File: src/rtl/mem_sched_pkg.sv
// Shared definitions for the cellram port scheduler: transfer direction codes,
// FSM state encoding and the width of the granted port index.
package mem_sched_pkg;

  localparam logic DIR_READING = 1'b0;  // RAM -> FIFO
  localparam logic DIR_WRITING = 1'b1;  // FIFO -> RAM

  localparam int PORT_W = 3;

  typedef enum logic [1:0] {
    ST_SCAN  = 2'd0,
    ST_GRANT = 2'd1,
    ST_BUSY  = 2'd2
  } sched_state_e;

  function automatic int slot_idx_w(input int num_ports);
    return (num_ports < 1) ? 1 : $clog2(2 * num_ports);
  endfunction

endpackage

File: src/rtl/mem_port_scheduler_if.sv
// Grant/completion bus between the scheduler (master) and the memory datapath (slave).
interface mem_port_scheduler_if #(
  parameter int ADDR_WIDTH = 11
);

  // Handshake: grant_valid rises with grant_dir/port/len already stable and they
  // hold until the first cycle grant_ack is high; that cycle is the transfer.
  // grant_valid never drops without an ack. After the ack, busy stays high until
  // xfer_done (a one-cycle pulse) or the watchdog ends the burst.
  logic                               grant_valid;
  logic                               grant_dir;
  logic [mem_sched_pkg::PORT_W-1:0]   grant_port;
  logic [ADDR_WIDTH:0]                grant_len;
  logic                               grant_ack;
  logic                               xfer_done;
  logic                               busy;
  logic                               timeout_err;

  modport master (
    output grant_valid, grant_dir, grant_port, grant_len, busy, timeout_err,
    input  grant_ack, xfer_done
  );

  modport slave (
    input  grant_valid, grant_dir, grant_port, grant_len, busy, timeout_err,
    output grant_ack, xfer_done
  );

endinterface

File: src/rtl/mem_sched_len_calc.sv
// Burst length for one slot: bytes available (write) or min(pending, free space)
// (read), capped at MAX_BURST and forced even. Pure combinational.
module mem_sched_len_calc
  import mem_sched_pkg::*;
#(
  parameter int AW        = 11,
  parameter int MAX_BURST = 256,
  parameter int MIN_BURST = 2
) (
  input  logic          dir_i,
  input  logic [AW-1:0] in_addr_i,
  input  logic [AW-1:0] out_addr_i,
  input  logic [31:0]   pending_i,
  output logic [AW:0]   len_o,
  output logic          eligible_o
);

  localparam logic [AW-1:0] MAX_B = AW'(MAX_BURST);
  localparam logic [AW:0]   MIN_B = (AW+1)'(MIN_BURST);

  logic [AW-1:0] avail;
  logic [AW-1:0] space;
  logic [AW-1:0] pend_sat;
  logic [AW-1:0] cap;
  logic [AW-1:0] lim;

  always_comb begin
    // Modulo subtraction makes pointer wrap transparent.
    avail    = in_addr_i - out_addr_i;
    space    = out_addr_i - in_addr_i - 1'b1;
    pend_sat = (pending_i > 32'(MAX_BURST)) ? MAX_B : pending_i[AW-1:0];
    if (dir_i == DIR_WRITING) begin
      cap = avail;
    end else begin
      cap = (pend_sat < space) ? pend_sat : space;
    end
    lim        = (cap < MAX_B) ? cap : MAX_B;
    lim[0]     = 1'b0;
    len_o      = {1'b0, lim};
    eligible_o = (len_o >= MIN_B);
  end

endmodule

File: src/rtl/mem_port_scheduler.sv
// Round-robin burst scheduler for the cellram engine: scans write slots then read
// slots, grants one burst at a time and waits for completion under a watchdog.
module mem_port_scheduler
  import mem_sched_pkg::*;
#(
  parameter int  NUM_PORTS  = 4,
  parameter int  ADDR_WIDTH = 11,
  parameter int  MAX_BURST  = 256,
  parameter int  MIN_BURST  = 2,
  parameter int  TIMEOUT    = 4095,
  localparam int SLOT_W     = slot_idx_w(NUM_PORTS)
) (
  input  logic                             clk,
  input  logic                             reset,
  input  logic                             enable,
  input  logic [NUM_PORTS*ADDR_WIDTH-1:0]  write_in_addrs,
  input  logic [NUM_PORTS*ADDR_WIDTH-1:0]  write_out_addrs,
  input  logic [NUM_PORTS*ADDR_WIDTH-1:0]  read_in_addrs,
  input  logic [NUM_PORTS*ADDR_WIDTH-1:0]  read_out_addrs,
  input  logic [NUM_PORTS*32-1:0]          ram_pending,
  mem_port_scheduler_if.master             sched,
  output sched_state_e                     dbg_state_o,
  output logic [SLOT_W-1:0]                dbg_ptr_o
);

  localparam int                WD_W      = $clog2(TIMEOUT + 1);
  localparam logic [SLOT_W-1:0] N_SLOT    = SLOT_W'(NUM_PORTS);
  localparam logic [SLOT_W-1:0] LAST_SLOT = SLOT_W'(2 * NUM_PORTS - 1);
  localparam logic [WD_W-1:0]   WD_LIMIT  = WD_W'(TIMEOUT - 1);

  sched_state_e          state_q, state_d;
  logic [SLOT_W-1:0]     ptr_q, ptr_d;
  logic                  dir_q, dir_d;
  logic [PORT_W-1:0]     port_q, port_d;
  logic [ADDR_WIDTH:0]   len_q, len_d;
  logic [WD_W-1:0]       wdog_q, wdog_d;
  logic                  timeout_q, timeout_d;

  logic                  slot_dir;
  logic [PORT_W-1:0]     slot_port;
  logic [ADDR_WIDTH-1:0] slot_in;
  logic [ADDR_WIDTH-1:0] slot_out;
  logic [31:0]           slot_pend;
  logic [ADDR_WIDTH:0]   slot_len;
  logic                  slot_elig;
  logic [SLOT_W-1:0]     ptr_inc;

  // Slot ptr -> (direction, port) and the pointer pair feeding the single calculator.
  always_comb begin
    slot_dir  = (ptr_q < N_SLOT) ? DIR_WRITING : DIR_READING;
    slot_port = (slot_dir == DIR_WRITING) ? PORT_W'(ptr_q) : PORT_W'(ptr_q - N_SLOT);
    if (slot_dir == DIR_WRITING) begin
      slot_in  = write_in_addrs[int'(slot_port)*ADDR_WIDTH +: ADDR_WIDTH];
      slot_out = write_out_addrs[int'(slot_port)*ADDR_WIDTH +: ADDR_WIDTH];
    end else begin
      slot_in  = read_in_addrs[int'(slot_port)*ADDR_WIDTH +: ADDR_WIDTH];
      slot_out = read_out_addrs[int'(slot_port)*ADDR_WIDTH +: ADDR_WIDTH];
    end
    slot_pend = ram_pending[int'(slot_port)*32 +: 32];
    ptr_inc   = (ptr_q == LAST_SLOT) ? '0 : ptr_q + 1'b1;
  end

  mem_sched_len_calc #(
    .AW        (ADDR_WIDTH),
    .MAX_BURST (MAX_BURST),
    .MIN_BURST (MIN_BURST)
  ) u_len_calc (
    .dir_i      (slot_dir),
    .in_addr_i  (slot_in),
    .out_addr_i (slot_out),
    .pending_i  (slot_pend),
    .len_o      (slot_len),
    .eligible_o (slot_elig)
  );

  always_comb begin
    state_d   = state_q;
    ptr_d     = ptr_q;
    dir_d     = dir_q;
    port_d    = port_q;
    len_d     = len_q;
    wdog_d    = wdog_q;
    timeout_d = timeout_q;
    case (state_q)
      ST_SCAN: begin
        if (enable) begin
          if (slot_elig) begin
            dir_d   = slot_dir;
            port_d  = slot_port;
            len_d   = slot_len;
            state_d = ST_GRANT;
          end else begin
            ptr_d = ptr_inc;
          end
        end
      end
      ST_GRANT: begin
        // Same-cycle xfer_done is deliberately not looked at here.
        if (sched.grant_ack) begin
          wdog_d  = '0;
          state_d = ST_BUSY;
        end
      end
      ST_BUSY: begin
        if (sched.xfer_done) begin
          wdog_d  = '0;
          ptr_d   = ptr_inc;
          state_d = ST_SCAN;
        end else if (wdog_q == WD_LIMIT) begin
          timeout_d = 1'b1;
          wdog_d    = '0;
          ptr_d     = ptr_inc;
          state_d   = ST_SCAN;
        end else begin
          wdog_d = wdog_q + 1'b1;
        end
      end
      default: state_d = ST_SCAN;
    endcase
  end

  always_ff @(posedge clk or negedge reset) begin
    if (!reset) begin
      state_q   <= ST_SCAN;
      ptr_q     <= '0;
      dir_q     <= 1'b0;
      port_q    <= '0;
      len_q     <= '0;
      wdog_q    <= '0;
      timeout_q <= 1'b0;
    end else begin
      state_q   <= state_d;
      ptr_q     <= ptr_d;
      dir_q     <= dir_d;
      port_q    <= port_d;
      len_q     <= len_d;
      wdog_q    <= wdog_d;
      timeout_q <= timeout_d;
    end
  end

  assign sched.grant_valid = (state_q == ST_GRANT);
  assign sched.grant_dir   = dir_q;
  assign sched.grant_port  = port_q;
  assign sched.grant_len   = len_q;
  assign sched.busy        = (state_q == ST_BUSY);
  assign sched.timeout_err = timeout_q;
  assign dbg_state_o       = state_q;
  assign dbg_ptr_o         = ptr_q;

endmodule

File: src/flat_wrapper.sv
// flat-port wrapper written by rule: the top's interface ports become plain ports
module mem_port_scheduler_flat import mem_sched_pkg::*;
#(
  parameter int  NUM_PORTS  = 4,
  parameter int  ADDR_WIDTH = 11,
  parameter int  MAX_BURST  = 256,
  parameter int  MIN_BURST  = 2,
  parameter int  TIMEOUT    = 4095,
  localparam int SLOT_W     = slot_idx_w(NUM_PORTS)
)
  (clk, reset, enable, write_in_addrs, write_out_addrs, read_in_addrs, read_out_addrs, ram_pending, dbg_state_o, dbg_ptr_o, sched_grant_valid, sched_grant_dir, sched_grant_port, sched_grant_len, sched_busy, sched_timeout_err, sched_grant_ack, sched_xfer_done);
  mem_port_scheduler_if #(.ADDR_WIDTH(ADDR_WIDTH)) sched_i ();
  input  logic clk;
  input  logic reset;
  input  logic enable;
  input  logic [NUM_PORTS*ADDR_WIDTH-1:0] write_in_addrs;
  input  logic [NUM_PORTS*ADDR_WIDTH-1:0] write_out_addrs;
  input  logic [NUM_PORTS*ADDR_WIDTH-1:0] read_in_addrs;
  input  logic [NUM_PORTS*ADDR_WIDTH-1:0] read_out_addrs;
  input  logic [NUM_PORTS*32-1:0] ram_pending;
  output sched_state_e dbg_state_o;
  output logic [SLOT_W-1:0] dbg_ptr_o;
  output wire logic [$bits(sched_i.grant_valid)-1:0] sched_grant_valid;
  output wire logic [$bits(sched_i.grant_dir)-1:0] sched_grant_dir;
  output wire logic [$bits(sched_i.grant_port)-1:0] sched_grant_port;
  output wire logic [$bits(sched_i.grant_len)-1:0] sched_grant_len;
  output wire logic [$bits(sched_i.busy)-1:0] sched_busy;
  output wire logic [$bits(sched_i.timeout_err)-1:0] sched_timeout_err;
  input wire logic [$bits(sched_i.grant_ack)-1:0] sched_grant_ack;
  input wire logic [$bits(sched_i.xfer_done)-1:0] sched_xfer_done;
  assign sched_grant_valid = sched_i.grant_valid;
  assign sched_grant_dir = sched_i.grant_dir;
  assign sched_grant_port = sched_i.grant_port;
  assign sched_grant_len = sched_i.grant_len;
  assign sched_busy = sched_i.busy;
  assign sched_timeout_err = sched_i.timeout_err;
  assign sched_i.grant_ack = sched_grant_ack;
  assign sched_i.xfer_done = sched_xfer_done;
  mem_port_scheduler #(.NUM_PORTS(NUM_PORTS), .ADDR_WIDTH(ADDR_WIDTH), .MAX_BURST(MAX_BURST), .MIN_BURST(MIN_BURST), .TIMEOUT(TIMEOUT)) u_core (.clk(clk), .reset(reset), .enable(enable), .write_in_addrs(write_in_addrs), .write_out_addrs(write_out_addrs), .read_in_addrs(read_in_addrs), .read_out_addrs(read_out_addrs), .ram_pending(ram_pending), .sched(sched_i), .dbg_state_o(dbg_state_o), .dbg_ptr_o(dbg_ptr_o));
endmodule
File: config.mk
export PLATFORM = ihp-sg13g2
export DESIGN_NAME = mem_port_scheduler_flat
export DESIGN_NICKNAME = d
export VERILOG_FILES = /design/src/rtl/mem_sched_pkg.sv /design/src/rtl/mem_port_scheduler_if.sv /design/src/rtl/mem_sched_len_calc.sv /design/src/rtl/mem_port_scheduler.sv /design/src/flat_wrapper.sv
export SDC_FILE = /design/constraint.sdc
export NUM_CORES = 1
export LEC_CHECK = 0
export BUFFER_PORTS_ARGS = -buffer_cell sg13g2_buf_2
export CAP_MARGIN = 20
export CORE_MARGIN = 24
export CORE_UTILIZATION = 48
export CTS_CLUSTER_DIAMETER = 50
export DETAILED_ROUTE_END_ITERATION = 8
export GPL_ROUTABILITY_DRIVEN = 0
export PLACE_DENSITY = 0.88
export SLEW_MARGIN = 40
export SYNTH_ARGS = -nofsm -noshare
export SYNTH_HDL_FRONTEND = slang
export SYNTH_HIERARCHICAL = 1
export SYNTH_SLANG_ARGS = --single-unit
File: constraint.sdc
create_clock -name clk -period 4.85 [get_ports clk]
set_clock_uncertainty 0.05 [all_clocks]
set_input_delay 0.485 -clock clk [delete_from_list [all_inputs] [get_ports clk]]
set_output_delay 0.485 -clock clk [all_outputs]
set_load 0.01 [all_outputs]
## Word-level counts from Yosys, hierarchy flattened

Cells that the tools add are included.

- Input bits: 309
- Bits in registers: 32
- Logic and storage cells: 66
- Output and inout port bits: 24

- Shift-type cells: 5
- Reduce and logical (&&, ||, !) cells: 8
- Eq/ne operators: 9
- Magnitude comparators: 5
- Muxes and demuxes: 24
- Bitwise gates (word level): 1
- $mul: 1
- $add $sub $neg: 6

Operators with widths:

| operator | number |
|---|---|
| $shiftx A44 B32 Y11 | 4 |
| $shiftx A128 B9 Y32 | 1 |
| $mux W11 | 6 |
| $mux W12 | 3 |
| $gt A32 B9 Y1 const B | 1 |
| $pmux W12 S2 | 1 |
| $sub A11 B11 Y11 | 2 |
| $mux W3 | 6 |
| $add A12 B1 Y12 const B | 1 |
| $eq A12 B12 Y1 const B | 1 |
| $ge A11 B2 Y1 const B | 1 |
| $lt A11 B11 Y1 | 1 |
| $lt A11 B9 Y1 const B | 1 |
| $sub A11 B1 Y11 const B | 1 |
| $mux W2 | 5 |
| $reduce_and A4 Y1 | 2 |
| $mul A3 B4 Y7 const B | 1 |
| $pmux W2 S3 | 1 |
| $pmux W3 S2 | 1 |
| $reduce_and A3 Y1 | 2 |
| $ne A2 B1 Y1 const B | 2 |
| $ne A2 B2 Y1 const B | 2 |
| $reduce_bool A2 Y1 | 2 |
| $add A3 B1 Y3 const B | 1 |
| other kinds (10) | 10 |

## Longest topological paths before layout

Gate-level depths: netlist of the first run.

- Depth after elaboration: 17
- Depth in mapped cells: 25
- Mapped depth without buffers: 22

## By module

Netlist of the first run, hierarchy kept.

Modules (own cells, without submodules):

| module | area each (sq um) | cells an instance | sequential area each (sq um) | times used |
|---|---|---|---|---|
| mem_port_scheduler | 6,243.4 | 251 | 1,616.6 | 1 |
| mem_sched_len_calc | 2,619.9 | 267 | 0.0 | 1 |

## Worst setup path before layout of the first run

Ideal clock, no wire load.

- Path type: flip-flop to flip-flop
- Start: reg u_core.ptr_q[0], in the netlist u_core/dbg_ptr_o[0]
- End: reg u_core.dir_q, in the netlist u_core/sched.grant_dir
- Period minus slack after synthesis: 3.726 ns
- Buffers on the path: 4
- Required time: 4.677 ns
- Data arrival time: 3.553 ns
- Path slack: 1.124 ns
- Library setup time: 0.123 ns
- Cell stages (with the launch flop): 23
- Path through: dfrbpq_1 -> buf_2 -> buf_2 -> mux4_1 -> mux2_1 -> nor2b_1 -> a221oi_1 -> nand3_1 -> o21ai_1 -> nand3_1 -> a21oi_2 -> xor2_1 -> a21oi_1 -> or4_1 -> a21oi_2 -> mux2_1 -> a21o_1 -> nand4_1 -> nand2_1 -> nor3_1 -> buf_2 -> buf_1 -> mux2_1

- Cells in the longest elaborated chain, start to end: 15
- Elaborated cells on any way between the ends: 24
- Classes of those cells: 4 x add/sub; 1 x mul; 5 x order compare; 5 x shift; 8 x mux; 1 x reduce/logical

RTL lines:

| what | line | source |
|---|---|---|
| start, declared | mem_port_scheduler.sv:32 | `logic [SLOT_W-1:0] ptr_q, ptr_d;` |
| start signal, assigned | mem_port_scheduler.sv:133 | `ptr_q <= ptr_d;` |
| $lt A3 B3 Y1 | mem_port_scheduler.sv:50 | `slot_dir = (ptr_q < N_SLOT) ? DIR_WRITING : DIR_READING;` |
| $mux W1 | mem_port_scheduler.sv:50 |  |
| $mux W3 | mem_port_scheduler.sv:51 | `slot_port = (slot_dir == DIR_WRITING) ? PORT_W'(ptr_q) : PORT_W'(ptr_q - N_SLOT);` |
| $mul A3 B4 Y7 | mem_port_scheduler.sv:54, mem_port_scheduler.sv:57 |  |
| $shiftx A44 B32 Y11 (on tied branches) | mem_port_scheduler.sv:57, mem_port_scheduler.sv:54 |  |
| $mux W11 * | mem_port_scheduler.sv:52 | `if (slot_dir == DIR_WRITING) begin` |
| named net u_core.slot_out[1] | mem_port_scheduler.sv:42 | `logic [ADDR_WIDTH-1:0] slot_out;` |
| $sub A11 B11 Y11 | mem_sched_len_calc.sv:30 | `space = out_addr_i - in_addr_i - 1'b1;` |
| $sub A11 B1 Y11 | mem_sched_len_calc.sv:30 |  |
| $lt A11 B11 Y1 | mem_sched_len_calc.sv:35 | `cap = (pend_sat < space) ? pend_sat : space;` |
| $mux W11 | mem_sched_len_calc.sv:35 |  |
| $mux W11 * | mem_sched_len_calc.sv:32 | `if (dir_i == DIR_WRITING) begin` |
| $lt A11 B9 Y1 | mem_sched_len_calc.sv:37 | `lim = (cap < MAX_B) ? cap : MAX_B;` |
| $mux W11 * | mem_sched_len_calc.sv:37 |  |
| $ge A11 B2 Y1 * | mem_sched_len_calc.sv:40 | `eligible_o = (len_o >= MIN_B);` |
| named net u_core.slot_elig | mem_port_scheduler.sv:45 | `logic slot_elig;` |
| $reduce_and A3 Y1 (no line) * | - |  |
| end signal, assigned | mem_port_scheduler.sv:134 | `dir_q <= dir_d;` |
| end, declared | mem_port_scheduler.sv:33 | `logic dir_q, dir_d;` |

The timed path passes the listed nets; every way through them passes the cells marked *.
A chain may end at the register's enable or synchronous reset.

## Worst setup path in the final report of the first run

- Start: reg u_core.ptr_q[0], in the netlist u_core/dbg_ptr_o[0]
- End: reg u_core.ptr_q[2], in the netlist u_core/dbg_ptr_o[2]

- Cells in the longest elaborated chain, start to end: 16
- Elaborated cells on any way between the ends: 33
- Classes of those cells: 5 x add/sub; 1 x mul; 5 x order compare; 2 x eq/ne; 5 x shift; 14 x mux; 1 x reduce/logical

RTL lines:

| what | line | source |
|---|---|---|
| $lt A3 B3 Y1 | mem_port_scheduler.sv:50 |  |
| $mux W1 | mem_port_scheduler.sv:50 |  |
| $mux W3 | mem_port_scheduler.sv:51 |  |
| $mul A3 B4 Y7 | mem_port_scheduler.sv:53, mem_port_scheduler.sv:56 |  |
| $shiftx A44 B32 Y11 (on tied branches) | mem_port_scheduler.sv:56, mem_port_scheduler.sv:53 |  |
| $mux W11 * | mem_port_scheduler.sv:52 |  |
| named net u_core.slot_in[3] | mem_port_scheduler.sv:41 | `logic [ADDR_WIDTH-1:0] slot_in;` |
| $sub A11 B11 Y11 | mem_sched_len_calc.sv:30 |  |
| [... 2 more ...] | - |  |
| $mux W11 | mem_sched_len_calc.sv:35 |  |
| $mux W11 * | mem_sched_len_calc.sv:32 |  |
| $lt A11 B9 Y1 | mem_sched_len_calc.sv:37 |  |
| $mux W11 * | mem_sched_len_calc.sv:37 |  |
| $ge A11 B2 Y1 * | mem_sched_len_calc.sv:40 |  |
| named net u_core.slot_elig | mem_port_scheduler.sv:45 |  |
| $ne A2 B2 Y1 (no line) * | - |  |
| $reduce_and A4 Y1 (no line) * | - |  |

The timed path passes the listed nets; every way through them passes the cells marked *. The select of a mux whose other input is x is not followed.

==> results of run 1 <==
-- layout make-up --
type / instances / area share, %
clock buffers: 9 / 1.08
clock inverters: 7 / 0.315
flip-flops and latches: 33 / 13.4
repair buffers: 378 / 27.8
multi-input cells: 426 / 56.0
inverters: 23 / 1.05
tie cells: 5 / 0.300
-- layer usage --
layer	vias to the layer above	part of all wire [%]	track usage (%)
Metal2	2620	54	33.0
Metal5	-	0.052	0
Metal3	217	42	18.7
Metal4	4	4.0	0.400
Metal1	2800	-	-
-- final timing paths --
kind,slack [ns],cells past startpoint,to,start
worst max-delay path,0.52,26,u_core/dbg_ptr_o[2],u_core/dbg_ptr_o[0]
worst min-delay path,0.24,1,u_core/sched.timeout_err,u_core/sched.timeout_err
worst max register to register,0.52,26,u_core/dbg_ptr_o[2],u_core/dbg_ptr_o[0]
worst min register to register,0.24,1,u_core/sched.timeout_err,u_core/sched.timeout_err
max in group asynchronous,3.74,3,u_core/sched.grant_len[6],reset
min in group asynchronous,0.46,1,u_core/wdog_q[1],reset
-- sequential cells by signal (all words and copies together) (netlist names) --
register,count
u_core/sched.grant_port,2
u_core/sched.grant_len,12
u_core/wdog_q,12
u_core/dbg_ptr_o,3
u_core/dbg_state_o,2
u_core/sched.timeout_err,1
u_core/sched.grant_dir,1
-- metrics by stage --
step / cell area, um^2 / instances / setup slack, ns / hold WS, ns / util, %
6_report: 12100 / 881 / 0.519 / 0.245 / 67.2
3_3_place_gp: 11900 / 865 / 0.741 / 0.233 / 66.3
4_1_cts: 12100 / 881 / 0.580 / 0.245 / 67.2
5_1_grt: 12100 / 881 / 0.132 / 0.256 / 67.2
3_5_place_dp: 11900 / 865 / 0.607 / 0.233 / 66.3
2_1_floorplan: 8890 / 521 / 1.12 / 0.241 / -
-- cell families (layout without fill, tap and decap cells) --
kind of cell / count (synthesis) / in the layout
compound gates: 65 / 65
xor+xnor: 28 / 28
buf+inv: 57 / 417
flops: 33 / 33
mux: 122 / 122
other cells: 2 / 5
simple gates: 211 / 211
-- cells in the final DEF (no fill, tap or decap), types with 2 or more instances in the layout --
cell,netlist,final
nor2b_1,14,14
a21oi_2,4,4
and2_1,10,10
nor2_1,46,46
o21ai_1,27,27
nand3b_1,5,5
buf_4,3,10
mux2_1,39,39
a221oi_1,8,8
and3_1,3,3
mux2_2,7,7
inv_1,22,29
a22oi_1,2,2
buf_2,9,337
a21o_1,7,7
and4_1,5,5
a21oi_1,17,17
xnor2_1,13,13
nand3_1,16,16
buf_1,19,40
tielo,2,5
mux4_1,76,76
or3_1,2,2
nand4_1,18,18
nor3_1,15,15
or2_1,3,3
xor2_1,15,15
dfrbpq_1,33,33
nor3_2,2,2
or4_1,4,4
nor4_1,8,8
nand2b_1,21,21
nand2_1,35,35
==> results by group, run 1 <==
Timing
  • Worst-margin pin slew: 0.400 ns
  • Crit path time final: 4.33 ns
  • Relative slew slack: 84.0%
  • Final hold violation count: 0
  • Final Cycle Share: 89.3%
  • Max-fanout violation count: 0
  • RSZ-0062 raised after global routing: no
  • Setup Viol. Count Final: 0
  • Final Max Tran Viols: 0
  • Peak Freq: 231 MHz
  • Sum Neg Setup Slack: 0 ns

Drt
  • Antenna Nets Post-Route: 0
  • DRT iter0 DRCs: 435
  • DRC viols: 0
  • Metal3 WL: 13.7 mm
  • Wire length on Metal4: 1.33 mm
  • Routed wire length: 32.8 mm
  • DR WL/cell: 37.3 um
  • Routed vias: 5,641
  • Wl on Metal2: 17.8 mm
  • Vias/cell: 6.40
  • Drt pass-1 iters: 4

Layout
  • Fillcell total: 891
  • Ant diodes: 0
  • Fraction of layout cells with a size suffix above 1: 41.4%
  • Multi-input gate area: 6770 um^2
  • Final #Nets: 1,185
  • Area Growth Syn to Fin: 36.3%
  • Reg area: 1620 um^2

Clocking
  • CTS tree: done
  • CTS Buf Count: 9
  • Later-pin clock latency in the skew report: 0.22 ns
  • Clock Tree Root: buf_4
  • H-Tree Depth: 3
  • Resize count post-CTS: 0
  • Hold buffers post-CTS: 0
  • Max Buffers Root-to-Sink: 2
  • TritonCTS Sinks: 33
  • Clock slew at reported path FFs: 0.04 ns
  • Post-CTS Setup Repair Bufs: 0

Setup path
  • Crit. End Element: flip-flop
  • Worst-path maximum fanout: 8
  • Critical path data required time: 4.89 ns
  • CP Buf/Inv Count: 6
  • Crit path DAT: 4.37 ns
  • Most common cell on crit path: a21oi_1
  • Type of origin of the critical path: flip-flop
  • Crit-path slowest cell: dfrbpq_1
  • Crit Path Class: flip-flop to flip-flop
  • Max incr delay on CP: 0.36 ns
  • CP delay by family, top: buffers and inverters

Synth
  • Yosys top cell area share: 32.7%
  • Largest family of logic cells by synthesized area: multiplexers
  • Post-synth top area cell: mux4_1
  • Post-synthesis instance total: 518
  • Synth cell count leaders: mux4_1 (76), nor2_1 (46), mux2_1 (39)
  • Number of synthesized register bits: 33
  • Count leader, synth: mux4_1
  • Xor/xnor share of the synthesized area: 4.59%
  • Simple-gate share of the synthesized area: 21.9%
  • Sequential fraction of the synthesis area: 18.2%
  • Syn Area/Cell: 17.1 um^2
  • Ranking of synthesized cells by area: mux4_1 (33%), dfrbpq_1 (18%), mux2_1 (8.0%)
  • Compound-Gate Fraction of Synth Area: 7.72%
  • Top_reg_cell synth: dfrbpq_1
  • Library cells used by synthesis: 39
  • Mux contribution to synthesized area: 42.2%
  • Synth Cell Area: 8860 um^2
  • Yosys warnings: 5

Floorplanning
  • Rows: 35
  • DIE WIDTH: 184 um
  • CORE AREA: 18,000 um^2
  • # IOs: 333
  • # Taps: 0
  • Initial core utilization: 49.3%
  • Die height: 184 um
  • Die area: 33,800 um^2

GRT
  • Largest net degree at the start of global routing: 9
  • GRT Resource Usage Total: 12.6%
  • Remaining global-route overflow: 0
  • Number of global-route vias before repair: 5,818
  • Global-route wire length before repair: 46.4 mm
  • Initial antenna violation count: 0

Status
  • Status: finished, final reports clean

Flow run
  • Maxcap violations: 0

Hold path
  • HP Class: flip-flop to flip-flop

Place
  • HPWL Detailed: 29.3 mm
  • Port Buffers: 331
Power of run 1 is left out: the tool's default activity adds up to more than one toggle a clock period on the data nets, which glitch-free logic cannot reach.
==> run 2: changes to the inputs <==
--- a/config.mk
+++ b/config.mk
@@ -7,12 +7,14 @@
 export LEC_CHECK = 0
 export BUFFER_PORTS_ARGS = -buffer_cell sg13g2_buf_2
 export CAP_MARGIN = 20
+export CELL_PAD_IN_SITES_DETAIL_PLACEMENT = 0
+export CELL_PAD_IN_SITES_GLOBAL_PLACEMENT = 1
 export CORE_MARGIN = 24
-export CORE_UTILIZATION = 48
+export CORE_UTILIZATION = 35
 export CTS_CLUSTER_DIAMETER = 50
 export DETAILED_ROUTE_END_ITERATION = 8
 export GPL_ROUTABILITY_DRIVEN = 0
-export PLACE_DENSITY = 0.88
+export PLACE_DENSITY = 0.87
 export SLEW_MARGIN = 40
 export SYNTH_ARGS = -nofsm -noshare
 export SYNTH_HDL_FRONTEND = slang
==> run 2 against run 1 <==
Net effect: count of clock-buffer cells in the layout unchanged; fmax fell by 2.1%; final area increased by 0.84%; highest routed layer is now Metal4; utilization is 18 points lower.
==> results by group, run 2 (same netlist as run 1, synthesis figures left out) <==
Hold path
  • Hold Startpoint: u_core/sched.timeout_err (unchanged)
  • HP Class: flip-flop to flip-flop (unchanged)
  • Hold EP: u_core/sched.timeout_err (unchanged)
  • Hold Path Cell Cnt: 1 (unchanged)

Drt
  • Routed vias: 5,527 (was 5,641)
  • Antenna Nets Post-Route: 0 (unchanged)
  • DR WL/cell: 37.8 um (was 37.3 um)
  • Routed wire length: 33.3 mm (was 32.8 mm)
  • Drt pass-1 iters: 4 (unchanged)
  • DRC viols: 0 (unchanged)
  • DRT iter0 DRCs: 320 (was 435)
  • Vias/cell: 6.28 (was 6.40)

Clocking
  • Clock Tree Root: buf_8 (was buf_4)
  • CTS Buf Count: 9 (unchanged)
  • CTS tree: done (unchanged)
  • H-Tree Depth: 3 (unchanged)
  • Post-CTS Setup Repair Bufs: 0 (unchanged)
  • Later-pin clock latency in the skew report: 0.17 ns (was 0.22 ns)
  • Hold buffers post-CTS: 0 (unchanged)
  • Max Buffers Root-to-Sink: 2 (unchanged)
  • Resize count post-CTS: 0 (unchanged)
  • TritonCTS Sinks: 33 (unchanged)
  • Clock slew at reported path FFs: 0.03 ns (was 0.04 ns)

Floorplanning
  • # IOs: 333 (unchanged)
  • Initial core utilization: 36.0% (was 49.3%)
  • CORE AREA: 24,600 um^2 (was 18,000 um^2)
  • DIE WIDTH: 207 um (was 184 um)
  • # Taps: 0 (unchanged)
  • Die height: 207 um (was 184 um)
  • Rows: 41 (was 35)
  • Die area: 42,900 um^2 (was 33,800 um^2)

Timing
  • Sum Neg Setup Slack: 0 ns (unchanged)
  • Setup Viol. Count Final: 0 (unchanged)
  • Peak Freq: 226 MHz (was 231 MHz)
  • Worst-margin pin slew: 0.440 ns (was 0.400 ns)
  • Final hold violation count: 0 (unchanged)
  • Relative slew slack: 82.5% (was 84.0%)
  • RSZ-0062 raised after global routing: no (unchanged)
  • Crit path time final: 4.43 ns (was 4.33 ns)
  • Final Cycle Share: 91.2% (was 89.3%)
  • Final Max Tran Viols: 0 (unchanged)
  • Max-fanout violation count: 0 (unchanged)

Layout
  • Most common cell after layout, fill and taps aside: buf_2 (unchanged)
  • Area Growth Syn to Fin: 37.5% (was 36.3%)
  • Fillcell total: 1,450 (was 891)
  • Multi-input gate area: 6770 um^2 (unchanged)
  • Reg area: 1620 um^2 (unchanged)
  • Commonest cells after routing, fill and taps aside: buf_2 (338), mux4_1 (76), nor2_1 (46) (was buf_2 (337), mux4_1 (76), nor2_1 (46))
  • Fraction of layout cells with a size suffix above 1: 41.7% (was 41.4%)
  • Ant diodes: 0 (unchanged)
  • Final #Nets: 1,184 (was 1,185)

Status
  • Status: finished, final reports clean (unchanged)

Setup path
  • Critical path data required time: 4.85 ns (was 4.89 ns)
  • Most common cell on crit path: nand4_1 (was a21oi_1)
  • Type of origin of the critical path: flip-flop (unchanged)
  • Max incr delay on CP: 0.36 ns (about the same)
  • Crit. End Element: flip-flop (unchanged)
  • R2r startpoint: u_core/dbg_ptr_o[0] (unchanged)
  • Critical R2R Capture: u_core/sched.grant_len[8] (was u_core/dbg_ptr_o[2])
  • FF-to-FF path depth: 22 (was 26)
  • Crit path cell chain: buf_8 > buf_2 > mux4_1 > mux2_1 > nor2_1 > a221oi_1 > nand3_1 > xor2_1 > nand4_1 > a221oi_1 > nand4_1 > a21oi_1 > or4_1 > a21oi_2 > buf_1 > mux2_2 > a21oi_1 > nand4_1 > nand2_1 > nor3_1 > buf_2 > mux2_1
  • R2R setup slack: 0.42 ns (was 0.52 ns)
  • Crit-path slowest cell: dfrbpq_1 (unchanged)
  • Crit Path Class: flip-flop to flip-flop (unchanged)
  • Worst-path maximum fanout: 8 (unchanged)
  • Crit path DAT: 4.42 ns (was 4.37 ns)

GRT
  • Initial antenna violation count: 0 (unchanged)
  • Global-route wire length before repair: 46.8 mm (was 46.4 mm)
  • Number of global-route vias before repair: 5,880 (was 5,818)
  • GRT Resource Usage Total: 10.1% (was 12.6%)
  • Largest net degree at the start of global routing: 9 (unchanged)
  • Remaining global-route overflow: 0 (unchanged)

Place
  • Port Buffers: 331 (unchanged)
  • HPWL Detailed: 30.0 mm (was 29.3 mm)

Flow run
  • Maxcap violations: 0 (unchanged)
[run 2: changes by cell type in the layout (fill, tap and decap cells not counted), sizes merged]
cell,previous run,this run
buf,387,386
[run 2: worst max-delay path: cells and delay by family (launching register included)]
family	cells	cell delay [ns]
simple gates	8	1.31
buf+inv	4	0.79
compound gates	5	0.75
flops	1	0.36
xor+xnor	1	0.30
mux	4	0.73
[run 2: worst max-delay path by stage]
stage / from / endpoint
final: u_core/dbg_ptr_o[0] / u_core/sched.grant_len[8]
after global routing: u_core/dbg_ptr_o[0] / u_core/sched.grant_len[9]
after CTS: u_core/dbg_ptr_o[0] / u_core/sched.grant_len[9]
after detailed placement: u_core/dbg_ptr_o[0] / u_core/sched.grant_len[9]
after global placement: u_core/dbg_ptr_o[0] / u_core/sched.grant_len[11]
after floorplan: u_core/dbg_ptr_o[0] / u_core/sched.grant_dir
[run 2: final cells by class]
cell class              instances  area share [%]
multi-input cells             426            55.6
repair buffers                377            27.8
flip-flops and latches         33            13.3
clock buffers                   9            1.74
inverters                      23            1.04
clock inverters                 7           0.313
tie cells                       5           0.298
[run 2: through the flow]
stage / utilization [%] / setup WS (ns) / hold slack, ns / instances / area (um^2)
floorplan: - / 1.12 / 0.241 / 521 / 8890
CTS: 49.5 / 0.493 / 0.234 / 880 / 12200
global route: 49.5 / 0.0184 / 0.239 / 880 / 12200
finish: 49.5 / 0.425 / 0.234 / 880 / 12200
detailed placement: 48.5 / 0.506 / 0.227 / 864 / 11900
global placement: 48.5 / 0.647 / 0.223 / 864 / 11900
[run 2: layer usage]
| layer | vias to the layer above | GRT usage, % | routed length (um) |
|---|---|---|---|
| Metal1 | 2796 | - | - |
| Metal2 | 2604 | 25.6 | 18100 |
| Metal4 | 0 | 0.145 | 891 |
| Metal5 | - | 0 | 0 |
| Metal3 | 127 | 15.6 | 14300 |
Power of run 2 is left out for the same reason.
==> run 3: changes to the inputs <==
--- a/config.mk
+++ b/config.mk
@@ -10,11 +10,12 @@
 export CELL_PAD_IN_SITES_DETAIL_PLACEMENT = 0
 export CELL_PAD_IN_SITES_GLOBAL_PLACEMENT = 1
 export CORE_MARGIN = 24
-export CORE_UTILIZATION = 35
+export CORE_UTILIZATION = 36
+export CTS_BUF_LIST = sg13g2_buf_2 sg13g2_buf_4 sg13g2_buf_8
 export CTS_CLUSTER_DIAMETER = 50
 export DETAILED_ROUTE_END_ITERATION = 8
 export GPL_ROUTABILITY_DRIVEN = 0
-export PLACE_DENSITY = 0.87
+export PLACE_DENSITY = 0.89
 export SLEW_MARGIN = 40
 export SYNTH_ARGS = -nofsm -noshare
 export SYNTH_HDL_FRONTEND = slang
==> run 3 against run 2 <==
Net effect: fmax increased by 4.7%; utilization increased by 2.1 points; die area decreased by 2.1%; register-to-register slack improved by 0.20 ns; final cell count increased by 0.23%; first-iteration DRC count decreased by 7.8%; global-route usage increased by 0.14 points; non-clock buffer count increased by 2.
==> results by group, run 3 (same netlist as run 1, synthesis figures left out) <==
Drt
  • Antenna Nets Post-Route: 0 (unchanged)
  • DRC viols: 0 (unchanged)
  • DRT iter0 DRCs: 295 (was 320)
  • DR WL/cell: 37.6 um (was 37.8 um)
  • Routed vias: 5,551 (was 5,527)
  • Drt pass-1 iters: 5 (was 4)
  • Vias/cell: 6.29 (was 6.28)
  • Routed wire length: 33.2 mm (was 33.3 mm)

Timing
  • Setup Viol. Count Final: 0 (unchanged)
  • Final hold violation count: 0 (unchanged)
  • Crit path time final: 4.23 ns (was 4.43 ns)
  • Peak Freq: 237 MHz (was 226 MHz)
  • Worst-margin pin slew: 0.388 ns (was 0.440 ns)
  • Sum Neg Setup Slack: 0 ns (unchanged)
  • Relative slew slack: 84.5% (was 82.5%)
  • RSZ-0062 raised after global routing: no (unchanged)
  • Max-fanout violation count: 0 (unchanged)
  • Final Max Tran Viols: 0 (unchanged)
  • Final Cycle Share: 87.2% (was 91.2%)

Clocking
  • TritonCTS Sinks: 33 (unchanged)
  • Max Buffers Root-to-Sink: 2 (unchanged)
  • Resize count post-CTS: 0 (unchanged)
  • Later-pin clock latency in the skew report: 0.17 ns (about the same)
  • H-Tree Depth: 3 (unchanged)
  • Hold buffers post-CTS: 0 (unchanged)
  • Post-CTS Setup Repair Bufs: 0 (unchanged)
  • CTS tree: done (unchanged)
  • Clock slew at reported path FFs: 0.03 ns (about the same)
  • CTS Buf Count: 9 (unchanged)
  • Clock Tree Root: buf_8 (unchanged)

Layout
  • Reg area: 1620 um^2 (unchanged)
  • Commonest cells after routing, fill and taps aside: buf_2 (334), mux4_1 (76), nor2_1 (46) (was buf_2 (338), mux4_1 (76), nor2_1 (46))
  • Fillcell total: 1,368 (was 1,450)
  • Final #Nets: 1,186 (was 1,184)
  • Ant diodes: 0 (unchanged)
  • Util after Layout: 51.6% (was 49.5%)
  • Most common cell after layout, fill and taps aside: buf_2 (unchanged)
  • Multi-input gate area: 6770 um^2 (unchanged)
  • Area Growth Syn to Fin: 37.8% (was 37.5%)
  • Fraction of layout cells with a size suffix above 1: 41.4% (was 41.7%)

Setup path
  • Critical R2R Capture: u_core/sched.grant_len[3] (was u_core/sched.grant_len[8])
  • Crit path cell chain: buf_1 > buf_1 > mux4_1 > mux2_1 > nor2b_1 > a221oi_1 > nand3_1 > xor2_1 > nand4_1 > a221oi_1 > nand4_1 > a21oi_1 > or4_1 > a21oi_2 > buf_1 > nor3_1 > nor3_1 > nand4_1 > nand2_1 > nor3_1 > buf_1 > mux2_1 (was buf_8 > buf_2 > mux4_1 > mux2_1 > nor2_1 > a221oi_1 > nand3_1 > xor2_1 > nand4_1 > a221oi_1 > nand4_1 > a21oi_1 > or4_1 > a21oi_2 > buf_1 > mux2_2 > a21oi_1 > nand4_1 > nand2_1 > nor3_1 > buf_2 > mux2_1)
  • FF-to-FF path depth: 22 (unchanged)
  • Critical path data required time: 4.85 ns (about the same)
  • Most common cell on crit path: buf_1 (was nand4_1)
  • Crit Path Class: flip-flop to flip-flop (unchanged)
  • Max incr delay on CP: 0.30 ns (was 0.36 ns)
  • CP delay by family, top: simple AND/OR/NAND/NOR gates (unchanged)
  • Worst-path maximum fanout: 8 (unchanged)
  • R2r startpoint: u_core/dbg_ptr_o[1] (was u_core/dbg_ptr_o[0])
  • Critical path depth: 22 (unchanged)
  • Crit path DAT: 4.23 ns (was 4.42 ns)
  • Type of origin of the critical path: flip-flop (unchanged)
  • CP Buf/Inv Count: 4 (unchanged)
  • R2R setup slack: 0.62 ns (was 0.42 ns)
  • Crit. End Element: flip-flop (unchanged)
  • Crit-path slowest cell: dfrbpq_1 (unchanged)

Hold path
  • Hold Path Cell Cnt: 1 (unchanged)
  • HP Class: flip-flop to flip-flop (unchanged)
  • Hold Startpoint: u_core/sched.timeout_err (unchanged)
  • Hold EP: u_core/sched.timeout_err (unchanged)

Floorplanning
  • Die height: 205 um (was 207 um)
  • Rows: 40 (was 41)
  • # IOs: 333 (unchanged)
  • Initial core utilization: 37.5% (was 36.0%)
  • CORE AREA: 23,700 um^2 (was 24,600 um^2)
  • DIE WIDTH: 205 um (was 207 um)
  • # Taps: 0 (unchanged)
  • Die area: 42,000 um^2 (was 42,900 um^2)

GRT
  • Number of global-route vias before repair: 5,958 (was 5,880)
  • Initial antenna violation count: 0 (unchanged)
  • GRT Resource Usage Total: 10.2% (was 10.1%)
  • Remaining global-route overflow: 0 (unchanged)
  • Global-route wire length before repair: 47.3 mm (was 46.8 mm)
  • Largest net degree at the start of global routing: 9 (unchanged)

Place
  • HPWL Detailed: 30.0 mm (about the same)
  • Port Buffers: 331 (unchanged)

Status
  • Status: finished, final reports clean (unchanged)

Flow run
  • Maxcap violations: 0 (unchanged)
-- run 3: changes by cell type in the layout (fill, tap and decap cells not counted) --
| cell | before | now |
|---|---|---|
| buf_1 | 37 | 41 |
| buf_2 | 338 | 334 |
| buf_4 | 0 | 1 |
| buf_8 | 11 | 12 |
-- run 3: per-stage QoR --
step | hold WS [ns] | std cells | setup slack, ns | instance area (um^2)
after global placement | 0.225 | 866 | 0.802 | 12000
after detailed placement | 0.229 | 866 | 0.615 | 12000
after CTS | 0.234 | 882 | 0.597 | 12200
after global routing | 0.247 | 882 | 0.192 | 12200
after floorplan | 0.241 | 521 | 1.12 | 8890
final | 0.231 | 882 | 0.622 | 12200
-- run 3: cell type report --
| type | instances | area share [%] |
|---|---|---|
| clock buffer | 9 | 1.74 |
| tie | 5 | 0.297 |
| inverter | 23 | 1.04 |
| multi-input combinational | 426 | 55.4 |
| clock inverter | 7 | 0.312 |
| timing repair buffer | 379 | 27.9 |
| sequential | 33 | 13.2 |
-- run 3: how the worst max path moves through the flow --
stage / start / end / slack, ns
after global placement: u_core/dbg_ptr_o[0] / u_core/sched.grant_len[8] / 0.80
after CTS: u_core/dbg_ptr_o[0] / u_core/sched.grant_len[3] / 0.60
after detailed placement: u_core/dbg_ptr_o[0] / u_core/sched.grant_len[3] / 0.61
after floorplan: u_core/dbg_ptr_o[0] / u_core/sched.grant_dir / 1.12
final: u_core/dbg_ptr_o[1] / u_core/sched.grant_len[3] / 0.62
after global routing: u_core/dbg_ptr_o[1] / u_core/sched.grant_len[5] / 0.19
-- run 3: layer usage --
layer	GRT usage [%]	routed length (um)	share of wire, %	vias up
Metal5	0.0249	33	0.099	-
Metal4	0.0839	966	2.9	6
Metal3	15.4	13900	42	150
Metal2	26.5	18300	55	2586
Metal1	-	-	-	2809
Power of run 3 is left out for the same reason.
